### src/rtl/rr_decode_arbiter.sv
// Round-robin arbiter granting one shared select resource; the registered owner index
// is decoded to a one-hot grant. Optional hold watchdog enabled by `define ARB_TIMEOUT_EN.
module rr_decode_arbiter #(
  parameter int N        = 8,
  parameter int IDX_W    = $clog2(N),
  parameter int MAX_HOLD = 16
) (
  input  logic             clk,
  input  logic             rst,
  input  logic [N-1:0]     req,
  input  logic [N-1:0]     done,
  output logic [N-1:0]     gnt,
  output logic [IDX_W-1:0] gnt_idx,
  output logic             gnt_valid,
  output logic             timeout
);

  typedef enum logic [1:0] {
    IDLE = 2'd0,
    BUSY = 2'd1,
    GAP  = 2'd2
  } state_e;

  state_e           state_q, state_d;
  logic [IDX_W-1:0] ptr_q, ptr_d;
  logic [IDX_W-1:0] gnt_idx_q, gnt_idx_d;
  logic             gnt_valid_q, gnt_valid_d;
  logic             timeout_q, timeout_d;
  logic [IDX_W-1:0] winner;
  logic             owner_release;
  logic             expire;

  // Scan from ptr downwards in priority so the nearest requester at or after ptr wins.
  always_comb begin
    winner = ptr_q;
    for (int k = N - 1; k >= 0; k--) begin
      if (req[ptr_q + IDX_W'(k)]) begin
        winner = ptr_q + IDX_W'(k);
      end
    end
  end

  assign owner_release = done[gnt_idx_q] | ~req[gnt_idx_q];

`ifdef ARB_TIMEOUT_EN
  localparam int CNT_W = $clog2(MAX_HOLD + 1);

  logic [CNT_W-1:0] hold_cnt_q, hold_cnt_d;

  assign expire = (hold_cnt_q == CNT_W'(MAX_HOLD - 1));

  always_comb begin
    hold_cnt_d = hold_cnt_q;
    if (state_q == IDLE) begin
      hold_cnt_d = '0;
    end else if (state_q == BUSY) begin
      hold_cnt_d = hold_cnt_q + 1'b1;
    end
  end

  always_ff @(posedge clk) begin
    if (rst) begin
      hold_cnt_q <= '0;
    end else begin
      hold_cnt_q <= hold_cnt_d;
    end
  end
`else
  logic unused_max_hold;

  assign expire          = 1'b0;
  assign unused_max_hold = |MAX_HOLD;
`endif

  always_comb begin
    state_d     = state_q;
    ptr_d       = ptr_q;
    gnt_idx_d   = gnt_idx_q;
    gnt_valid_d = gnt_valid_q;
    timeout_d   = 1'b0;
    case (state_q)
      IDLE: begin
        if (|req) begin
          state_d     = BUSY;
          gnt_idx_d   = winner;
          gnt_valid_d = 1'b1;
        end
      end
      BUSY: begin
        // A genuine release on the expiry edge wins over the watchdog.
        if (owner_release || expire) begin
          state_d     = GAP;
          gnt_valid_d = 1'b0;
          ptr_d       = gnt_idx_q + 1'b1;
          timeout_d   = ~owner_release;
        end
      end
      GAP: begin
        state_d = IDLE;
      end
      default: begin
        state_d = IDLE;
      end
    endcase
  end

  always_ff @(posedge clk) begin
    if (rst) begin
      state_q     <= IDLE;
      ptr_q       <= '0;
      gnt_idx_q   <= '0;
      gnt_valid_q <= 1'b0;
      timeout_q   <= 1'b0;
    end else begin
      state_q     <= state_d;
      ptr_q       <= ptr_d;
      gnt_idx_q   <= gnt_idx_d;
      gnt_valid_q <= gnt_valid_d;
      timeout_q   <= timeout_d;
    end
  end

  always_comb begin
    gnt = '0;
    for (int i = 0; i < N; i++) begin
      gnt[i] = gnt_valid_q && (gnt_idx_q == IDX_W'(i));
    end
  end

  assign gnt_idx   = gnt_idx_q;
  assign gnt_valid = gnt_valid_q;
  assign timeout   = timeout_q;

endmodule

### config.mk
export PLATFORM = ihp-sg13g2
export DESIGN_NAME = rr_decode_arbiter
export DESIGN_NICKNAME = d
export VERILOG_FILES = /design/src/rtl/rr_decode_arbiter.sv
export SDC_FILE = /design/constraint.sdc
export NUM_CORES = 1
export LEC_CHECK = 0
export BUFFER_PORTS_ARGS = -buffer_cell sg13g2_buf_4
export CORE_UTILIZATION = 60
export DETAILED_ROUTE_END_ITERATION = 10
export PLACE_DENSITY = 0.82
export RECOVER_POWER = 50
export SETUP_SLACK_MARGIN = 0.4
export SYNTH_ARGS = -nofsm -noshare
export SYNTH_HDL_FRONTEND = slang
export SYNTH_SLANG_ARGS = --single-unit
### constraint.sdc
create_clock -name clk -period 3.85 [get_ports clk]
set_input_delay 0.5775 -clock clk [delete_from_list [all_inputs] [get_ports clk]]
set_output_delay 0.5775 -clock clk [all_outputs]
set_load 0.005 [all_outputs]
==> flow_summary.json, run 1 <==
{
  "finalSetupViolCount": 0,
  "diodes": 0,
  "min_period_over_period_pct": 48.6,
  "die_h_um": 102,
  "grt_max_degree": 9,
  "drive_gt1_share_pct": 13.2,
  "cts_setup_buffers": 0,
  "synth.most_common_cell": "nor2_1",
  "netlist_top_cells_count": "28 x nor2_1, 14 x mux4_1, 13 x nand2b_1, 12 x o21ai_1",
  "clk_pin_slew_worst_paths_ns": 0.05,
  "rsz0062_at_grt": "no",
  "antenna_found_initial": 0,
  "cts_made_buffers": 3,
  "holdBufCountCts": 0,
  "io_pins": 31,
  "r2r_start": "ptr_q[1]$_SDFFE_PP0P_",
  "drt_iter0_drc": 129,
  "holdCritStartpoint": "gnt_valid$_SDFFE_PP0P_",
  "cp_max_fo": 8,
  "r2r_slack_ns": 1.98,
  "crit_start": "ptr_q[1]$_SDFFE_PP0P_",
  "routedWlPerCell_um": 25.0,
  "num_rows": 17,
  "relSlewSlack_pct": 88.5,
  "hpwlAfterDp_mm": 4.52,
  "finalCriticalPeriod_ns": 1.87,
  "whs_path_depth": 2,
  "critical_path_buf_inv_count": 2,
  "drt_wl_total_mm": 5.51,
  "worst_ep_arrival_time_ns": 1.91,
  "grt_pass1_vias": 1415,
  "port_buffers": 30,
  "finalClockSkew_ns": 0.00112,
  "gp_congestion": 0.565,
  "timing.rr.end": "gnt_idx[1]$_SDFFE_PP0P_",
  "clk_latency_ns": 0.15,
  "syn_area_per_cell_um2": 15.5,
  "ys_seq_area_share_pct": 18.1,
  "via_count": 1444,
  "clock-sinks": 10,
  "drtAntennaViolNets": 0,
  "slowest_delay_ns": 0.30,
  "core_um2": 4290,
  "cts_tree": "built",
  "status": "finished clean",
  "dp.cells": 217,
  "cap_violations": 0,
  "taps": 0,
  "report.final.slew_viol_count": 0,
  "hold_viol_final": 0,
  "r2r.worst_path.cells": 8,
  "syn_area_um2": 2700,
  "drt-metal2-wl_mm": 2.69,
  "dieArea_um2": 10400,
  "p_leak_nw": 96.9,
  "post_cts_resize_count": 0,
  "peakVddDrop_mv": 2.81,
  "wl_metal4_um": 342,
  "cts_buffer_depth": 2,
  "grt_pass1_wl_mm": 8.93,
  "min_to": "gnt_valid$_SDFFE_PP0P_",
  "detail_route.vias_per_cell": 6.56,
  "synth-seq-cells": 10,
  "synth_cell_types": 35,
  "start_util_pct": 63.0,
  "hold_class": "reg -> reg",
  "start_kind": "flip-flop",
  "required_ns": 3.89,
  "drcViolationCount": 0,
  "crit_chain": "buf_1 -> buf_1 -> xor2_1 -> mux2_2 -> or2_1 -> a221oi_1 -> mux2_1 -> nand3b_1",
  "cp_top_family": "buffers and inverters",
  "finalPower_w": 0.000742,
  "htree_levels": 1,
  "syn2layout_area_growth_pct": 13.2,
  "tns_ns": 0,
  "syn-instance-count": 174,
  "cp-end-kind": "flip-flop",
  "die_x_um": 102,
  "drv_fanout": 0,
  "cts-root-buf": "buf_2",
  "synth_flop_cell": "dfrbpq_1",
  "grt.total_usage_pct": 7.50,
  "synth_top_area_share_pct": 19.8,
  "critical_path_class": "reg -> reg",
  "fmax_ghz": 0.534,
  "pwr_density_cell_nw_per_um2": 243,
  "synthTopCellsByArea": "mux4_1 20%, dfrbpq_1 18%, nor2_1 7.5%",
  "nNetsFinal": 240,
  "yosys_warnings": 1,
  "slowest_stage": "xor2_1",
  "grt_overflow": 0,
  "final_cell_count_no_fill": 220,
  "cpMostUsedCell": "buf_1",
  "firstDrtPassIters": 4,
  "synth_top_area_cell": "mux4_1",
  "worstMarginPinSlew_ns": 0.289,
  "wl_metal3_mm": 2.48
}
==> flip-flops by register name, indices dropped and copies added (netlist names) <==
signal and flops:
gnt_idx 3, gnt_valid 1, ptr_q 3, state_q 2, timeout 1
==> cell type report <==
class | count | area (µm²)
Tie cell | 11 | 79.8
Fill cell | 201 | 1230
Multi-Input combinational cell | 142 | 1860
Clock buffer | 3 | 27.2
Timing Repair Buffer | 50 | 573
Inverter | 4 | 23.6
Sequential cell | 10 | 490
==> routing by layer <==
layer	up-vias	GRT usage, %	part of all wire (%)
Metal2	658	20.0	49
Metal1	733	-	-
Metal5	-	0	0
Metal3	53	10.9	45
Metal4	0	0.516	6.2
==> cell families (layout without fill, tap and decap cells) <==
| group | Yosys count | count (layout) | share of synthesized area, % |
|---|---|---|---|
| and+or+nand+nor | 83 | 83 | 27.8 |
| AOI/OAI and AO/OA | 29 | 29 | 11.2 |
| muxes | 26 | 26 | 28.1 |
| buffers and inverters | 20 | 57 | 12.1 |
| DFF | 10 | 10 | 18.1 |
| xor gates and xnor gates | 4 | 4 | 2.15 |
| other | 2 | 11 | 0.538 |
==> per-stage QoR <==
step / hold WS (ns) / worst slack (ns) / util, % / cell area [µm²]
2_1_floorplan: 0.312 / 2.21 / - / 2770
3_3_place_gp: 0.331 / 2.06 / 71.0 / 3040
3_5_place_dp: 0.337 / 1.98 / 71.0 / 3040
4_1_cts: 0.351 / 2.01 / 71.6 / 3070
5_1_grt: 0.371 / 1.85 / 71.3 / 3060
6_report: 0.335 / 1.98 / 71.3 / 3060
==> cells in the final DEF, fill, tap and decap left out, types with 2 or more instances in the layout <==
cell / n
a21o_1: 2
a21oi_1: 8
a221oi_1: 4
a22oi_1: 3
and2_1: 5
and3_1: 2
buf_1: 21
buf_2: 3
buf_4: 20
dfrbpq_1: 10
dlygate4sd2_1: 9
inv_1: 3
mux2_1: 8
mux2_2: 4
mux4_1: 14
nand2_1: 6
nand2b_1: 13
nand3b_1: 8
nor2_1: 28
nor2b_1: 4
nor3_1: 10
o21ai_1: 12
or2_1: 3
tiehi: 10
xnor2_1: 2
xor2_1: 2
==> worst register-to-register path: cells and delay by family (launching register included) <==
kind	cells	stage delay, ns
flip-flops	1	0.26
buffers and inverters	2	0.49
AND/OR/NAND/NOR	2	0.19
multiplexers	2	0.37
AO/OA/AOI/OAI	1	0.13
XOR/XNOR	1	0.31
==> power breakdown <==
| group | internal (W) | switching (W) |
|---|---|---|
| registers | 0.000184 | 0.0000265 |
| logic | 0.000272 | 0.000226 |
| clock network | 0.0000154 | 0.0000184 |
==> how the worst max path moves through the flow <==
| stage | endpoint | cells past startpoint |
|---|---|---|
| global route | gnt_idx[1]$_SDFFE_PP0P_ | 8 |
| global placement | gnt_idx[1]$_SDFFE_PP0P_ | 9 |
| detailed placement | gnt_idx[1]$_SDFFE_PP0P_ | 9 |
| finish | gnt_idx[1]$_SDFFE_PP0P_ | 8 |
| CTS | gnt_idx[1]$_SDFFE_PP0P_ | 8 |
| floorplan | gnt_idx[1]$_SDFFE_PP0P_ | 8 |
(Power assumes the default switching activity.)
==> inputs of run 2 (changes only) <==
--- a/config.mk
+++ b/config.mk
@@ -6,9 +6,9 @@
 export NUM_CORES = 1
 export LEC_CHECK = 0
 export BUFFER_PORTS_ARGS = -buffer_cell sg13g2_buf_4
-export CORE_UTILIZATION = 60
+export CORE_UTILIZATION = 58
 export DETAILED_ROUTE_END_ITERATION = 10
-export PLACE_DENSITY = 0.82
+export PLACE_DENSITY = 0.8
 export RECOVER_POWER = 50
 export SETUP_SLACK_MARGIN = 0.4
 export SYNTH_ARGS = -nofsm -noshare
==> constraint.sdc (replaced) <==
create_clock -name clk -period 1.8 [get_ports clk]
set_input_delay 0.27 -clock clk [delete_from_list [all_inputs] [get_ports clk]]
set_output_delay 0.27 -clock clk [all_outputs]
set_load 0.005 [all_outputs]
==> run 2 against run 1 <==
  * Largest cell class unchanged
  * Clock power grew to 2.6 times the previous value
  * Critical path type unchanged
  * Sequential cell count stayed put
  * Sequential share of layout area is 0.55 points lower
  * Largest power group unchanged
  * Highest routed layer unchanged
  * Core utilization up 2.3 points
  * Setup slack worse by 1.6 ns
  * Design area is 4.7% higher
==> flow_summary.json, run 2 (synthesis gave the netlist of run 1 again) <==
{
  "diodes": 0,
  "cts-root-buf": "buf_2",
  "crit_chain": "buf_1 -> nand2_2 -> xnor2_1 -> mux2_2 -> buf_1 -> a21oi_1 -> and3_1 -> mux2_1 -> o21ai_1",
  "finalPower_w": 0.00171,
  "hold_class": "in -> reg",
  "p_switching_w": 0.000636,
  "die_x_um": 103,
  "port_buffers": 30,
  "slowest_stage": "dfrbpq_2",
  "critical_path_class": "reg -> reg",
  "htree_levels": 1,
  "pwr-share-seq_pct": 27.4,
  "taps": 0,
  "cts_made_buffers": 3,
  "via_count": 1487,
  "drt_iter0_drc": 153,
  "required_ns": 1.85,
  "fmax_ghz": 0.707,
  "r2r_start": "ptr_q[1]$_SDFFE_PP0P_",
  "status": "finished clean",
  "final_common_cell": "nor2_1",
  "finalClockSkew_ns": 0.00729,
  "gp_congestion": 0.484,
  "cpMostUsedCell": "buf_1",
  "relSlewSlack_pct": 92.0,
  "start_kind": "flip-flop",
  "hpwlAfterDp_mm": 4.78,
  "grt_overflow": 0,
  "swShare_pct": 37.3,
  "peakVddDrop_mv": 3.76,
  "r2r.worst_path.cells": 9,
  "hold_ws_ns": 0.277,
  "clk_pin_slew_worst_paths_ns": 0.07,
  "routedWlPerCell_um": 26.7,
  "nNetsFinal": 245,
  "worstMarginPinSlew_ns": 0.200,
  "drt_wl_total_mm": 6.00,
  "crit_start": "ptr_q[1]$_SDFFE_PP0P_",
  "comb_power_share_pct": 67.4,
  "timing.rr.end": "gnt_idx[0]$_SDFFE_PP0P_",
  "drtAntennaViolNets": 0,
  "min_period_over_period_pct": 78.5,
  "num_rows": 17,
  "syn2layout_area_growth_pct": 18.5,
  "report.final.slew_viol_count": 0,
  "r2r_slack_ns": 0.39,
  "cp_max_fo": 5,
  "grt_pass1_vias": 1482,
  "cts_tree": "built",
  "tns_ns": 0,
  "clock-sinks": 10,
  "pwr_density_cell_nw_per_um2": 533,
  "drive_gt1_share_pct": 20.0,
  "layout_common_cells": "28 x nor2_1, 21 x buf_4, 19 x buf_1",
  "slowest_delay_ns": 0.25,
  "grt.total_usage_pct": 8.18,
  "rsz0062_at_grt": "yes",
  "dieArea_um2": 10700,
  "clk_latency_ns": 0.17,
  "grt_pass1_wl_mm": 9.78,
  "start_util_pct": 62.1,
  "antenna_found_initial": 0,
  "p_clk_share_pct": 5.2,
  "firstDrtPassIters": 4,
  "finalCriticalPeriod_ns": 1.41,
  "p_leak_nw": 94.7,
  "cp-endpoint": "gnt_idx[0]$_SDFFE_PP0P_",
  "cap_violations": 0,
  "finalSetupViolCount": 0,
  "cp.depth": 9,
  "cp_top_family": "multiplexers",
  "grt_max_degree": 9,
  "intPower_w": 0.00107,
  "cp-end-kind": "flip-flop",
  "cts_buffer_depth": 2,
  "detail_route.vias_per_cell": 6.61,
  "drv_fanout": 0,
  "hold_viol_final": 0,
  "postLayoutCoreUtil_pct": 73.6,
  "critical_path_buf_inv_count": 2,
  "core_um2": 4350,
  "drcViolationCount": 0,
  "die_h_um": 103,
  "io_pins": 31,
  "worst_ep_arrival_time_ns": 1.46
}
run 2: how the worst min path moves through the flow:
stage,depth (start not counted),endpoint,slack [ns],from
5_1_grt,2,gnt_idx[0]$_SDFFE_PP0P_,0.28,rst
6_report,2,gnt_idx[0]$_SDFFE_PP0P_,0.28,rst
2_1_floorplan,2,gnt_valid$_SDFFE_PP0P_,0.31,gnt_valid$_SDFFE_PP0P_
3_5_place_dp,2,gnt_valid$_SDFFE_PP0P_,0.35,gnt_valid$_SDFFE_PP0P_
3_3_place_gp,2,gnt_valid$_SDFFE_PP0P_,0.34,gnt_valid$_SDFFE_PP0P_
4_1_cts,2,gnt_idx[0]$_SDFFE_PP0P_,0.28,rst
run 2: final cells by class:
class / instances / area [µm²]
Multi-Input combinational cell: 142 / 1900
Fill cell: 197 / 1150
Timing Repair Buffer: 55 / 677
Sequential cell: 10 / 495
Tie cell: 11 / 79.8
Clock buffer: 3 / 27.2
Inverter: 4 / 25.4
run 2: what timing repair did:
action | in CTS | in global routing
pin swaps | 0 | 3
endpoints found under the setup margin | 3 | 4
setup buffers | 2 | 3
resized for setup | 11 | 8
gates cloned | 0 | 0
hold buffers | 0 | 0
run 2: metrics by stage:
stage | instance area [µm²] | cells | setup WS, ns
finish | 3200 | 225 | 0.386
floorplan | 2770 | 183 | 0.466
detailed placement | 3050 | 217 | 0.272
global route | 3200 | 225 | 0.320
CTS | 3150 | 222 | 0.396
global placement | 3050 | 217 | 0.332
run 2: worst register-to-register path, stage by stage, from the launching register on:
cell and delay, ns:
dfrbpq_2 0.25, buf_1 0.10, nand2_2 0.05, xnor2_1 0.18, mux2_2 0.24, buf_1 0.08, a21oi_1 0.06, and3_1 0.12
mux2_1 0.16, o21ai_1 0.05
run 2: per-layer routing:
metal,vias to the layer above,track usage [%],wire length (µm)
Metal5,-,0,0
Metal4,0,0,246
Metal2,692,23.6,3390
Metal1,743,-,-
Metal3,52,10.9,2360
run 2: power groups by stage:
stage / registers (W) / logic (W) / clock network (W)
after floorplan: 0.000444 / 0.000888 / 0
after global placement: 0.000460 / 0.00103 / 0
after detailed placement: 0.000465 / 0.00106 / 0
after CTS: 0.000468 / 0.00110 / 0.0000863
after global routing: 0.000478 / 0.00123 / 0.000100
final: 0.000468 / 0.00115 / 0.0000882
==> inputs of run 3 (changes only) <==
==> constraint.sdc (replaced) <==
create_clock -name clk -period 1.35 [get_ports clk]
set_input_delay 0.2025 -clock clk [delete_from_list [all_inputs] [get_ports clk]]
set_output_delay 0.2025 -clock clk [all_outputs]
set_load 0.005 [all_outputs]
==> run 3 against run 2 <==
  * The flow now finishes with violations (negative setup slack)
  * Setup slack worse by 0.47 ns
  * Global-route usage up 0.39 points
  * Wire length up 13%
  * Fmax down 1.7%
  * Critical path depth down 1
  * Sequential cell count unchanged
  * Worst hold slack better by 0.048 ns
  * Critical path type unchanged
  * Largest power group unchanged
==> flow_summary.json, run 3 (synthesis gave the netlist of run 1 again) <==
{
  "drt_iter0_drc": 150,
  "setup_slack_ns": -0.0878,
  "hold_class": "in -> reg",
  "cts-root-buf": "buf_2",
  "finalClockSkew_ns": 0.00534,
  "drt_wl_total_mm": 6.75,
  "gp_congestion": 0.504,
  "p_clk_share_pct": 4.2,
  "finalSetupViolCount": 2,
  "violations": "negative setup slack",
  "critical_path_class": "reg -> reg",
  "status": "finished with violations",
  "slowest_delay_ns": 0.27,
  "grt.total_usage_pct": 8.57,
  "taps": 0,
  "core_um2": 4350,
  "wl_metal4_um": 696,
  "required_ns": 1.39,
  "min_period_over_period_pct": 107,
  "cts_buffer_depth": 2,
  "worst_ep_arrival_time_ns": 1.48,
  "pwr-share-seq_pct": 24.1,
  "slowest_stage": "dfrbpq_2",
  "clk_latency_ns": 0.16,
  "hold_viol_final": 0,
  "antenna_found_initial": 0,
  "hpwlAfterDp_mm": 4.97,
  "grt_max_degree": 9,
  "cts_made_buffers": 3,
  "dieArea_um2": 10700,
  "cp_max_fo": 6,
  "critical_path_buf_inv_count": 1,
  "fmax_ghz": 0.696,
  "via_count": 1673,
  "diodes": 0,
  "die_x_um": 103,
  "nNetsFinal": 274,
  "drt-metal2-wl_mm": 3.48,
  "peakVddDrop_mv": 6.69,
  "cp-end-kind": "flip-flop",
  "cpMostUsedCell": "mux2_1",
  "start_util_pct": 62.1,
  "grt_pass1_vias": 1561,
  "layout_common_cells": "36 x buf_1, 28 x buf_4, 25 x nor2_1",
  "grt_pass1_wl_mm": 10.2,
  "crit_chain": "buf_8 -> nand2_2 -> xnor2_1 -> mux2_1 -> or2_1 -> a221oi_1 -> mux2_1 -> nand3b_1",
  "cp_top_family": "multiplexers",
  "cap_violations": 0,
  "start_kind": "flip-flop",
  "p_switching_w": 0.000952,
  "wl_metal3_mm": 2.55,
  "finalCriticalPeriod_ns": 1.44,
  "drcViolationCount": 0,
  "routedWlPerCell_um": 26.6,
  "htree_levels": 1,
  "hold_ws_ns": 0.325,
  "final_common_cell": "buf_1",
  "num_rows": 17,
  "comb_power_share_pct": 71.7,
  "io_pins": 31,
  "die_h_um": 103,
  "drtAntennaViolNets": 0,
  "port_buffers": 30,
  "grt_overflow": 0,
  "firstDrtPassIters": 4,
  "relSlewSlack_pct": 91.9,
  "final_cell_count_no_fill": 254,
  "holdBufCountCts": 0,
  "rsz0062_at_grt": "yes",
  "p_leak_nw": 82.3,
  "clock-sinks": 10,
  "dp.cells": 236,
  "clk_pin_slew_worst_paths_ns": 0.06,
  "syn2layout_area_growth_pct": 30.8,
  "intPower_w": 0.00160,
  "detail_route.vias_per_cell": 6.59,
  "drive_gt1_share_pct": 28.3,
  "drv_fanout": 0,
  "cts_tree": "built",
  "report.final.slew_viol_count": 0,
  "worstMarginPinSlew_ns": 0.203,
  "pwr_density_cell_nw_per_um2": 724,
  "swShare_pct": 37.2
}
[run 3: stage by stage]
stage               setup WS [ns]  area [µm²]  setup TNS, ns  utilization [%]  total power, W
floorplan                  0.0719        2800              0                -         0.00182
global placement          -0.0225        3240        -0.0313             74.4         0.00211
detailed placement        -0.0634        3240        -0.0932             74.4         0.00217
CTS                       -0.0450        3460        -0.0702             79.6         0.00245
global route               -0.180        3530         -0.354             81.2         0.00271
finish                    -0.0878        3530         -0.173             81.2         0.00256
[run 3: what timing repair did]
action | in CTS | in global routing
pin swaps | 11 | 12
hold endpoints to repair | 0 | 0
setup buffers | 9 | 6
gates resized for setup | 26 | 8
setup endpoints to repair | 17 | 17
[run 3: layout make-up]
cell class	count	area (µm²)
fill	167	818
clock buffer	3	27.2
inverter	4	27.2
timing repair buffer	84	958
multi-input combinational	142	1940
sequential	10	497
tie	11	79.8
[run 3: layer usage]
layer	track usage, %	part of all wire (%)
Metal2	24.5	51
Metal3	11.3	38
Metal4	0.322	10
Metal5	0	0.37
[run 3: power by group through the flow]
stage               sequential (W)  clock (W)  combinational [W]
finish                    0.000616   0.000107            0.00183
global route              0.000623   0.000123            0.00196
CTS                       0.000611   0.000110            0.00172
detailed placement        0.000607          0            0.00156
global placement          0.000605          0            0.00150
floorplan                 0.000600          0            0.00122
[run 3: worst register-to-register path: stages, from the launching register on]
cell,delay [ns]
dfrbpq_2,0.27
buf_8,0.11
nand2_2,0.05
xnor2_1,0.16
mux2_1,0.23
or2_1,0.12
a221oi_1,0.15
mux2_1,0.14
nand3b_1,0.07
[run 3: worst paths after layout]
path                            slack, ns                    start  depth (start not counted)                      end
worst max register to register      -0.09    ptr_q[1]$_SDFFE_PP0P_                          8  gnt_idx[1]$_SDFFE_PP0P_
worst max-delay path                -0.09    ptr_q[1]$_SDFFE_PP0P_                          8  gnt_idx[1]$_SDFFE_PP0P_
worst min register to register       0.39  gnt_idx[2]$_SDFFE_PP0P_                          2  gnt_idx[2]$_SDFFE_PP0P_
worst min-delay path                 0.32                      rst                          3  gnt_idx[1]$_SDFFE_PP0P_
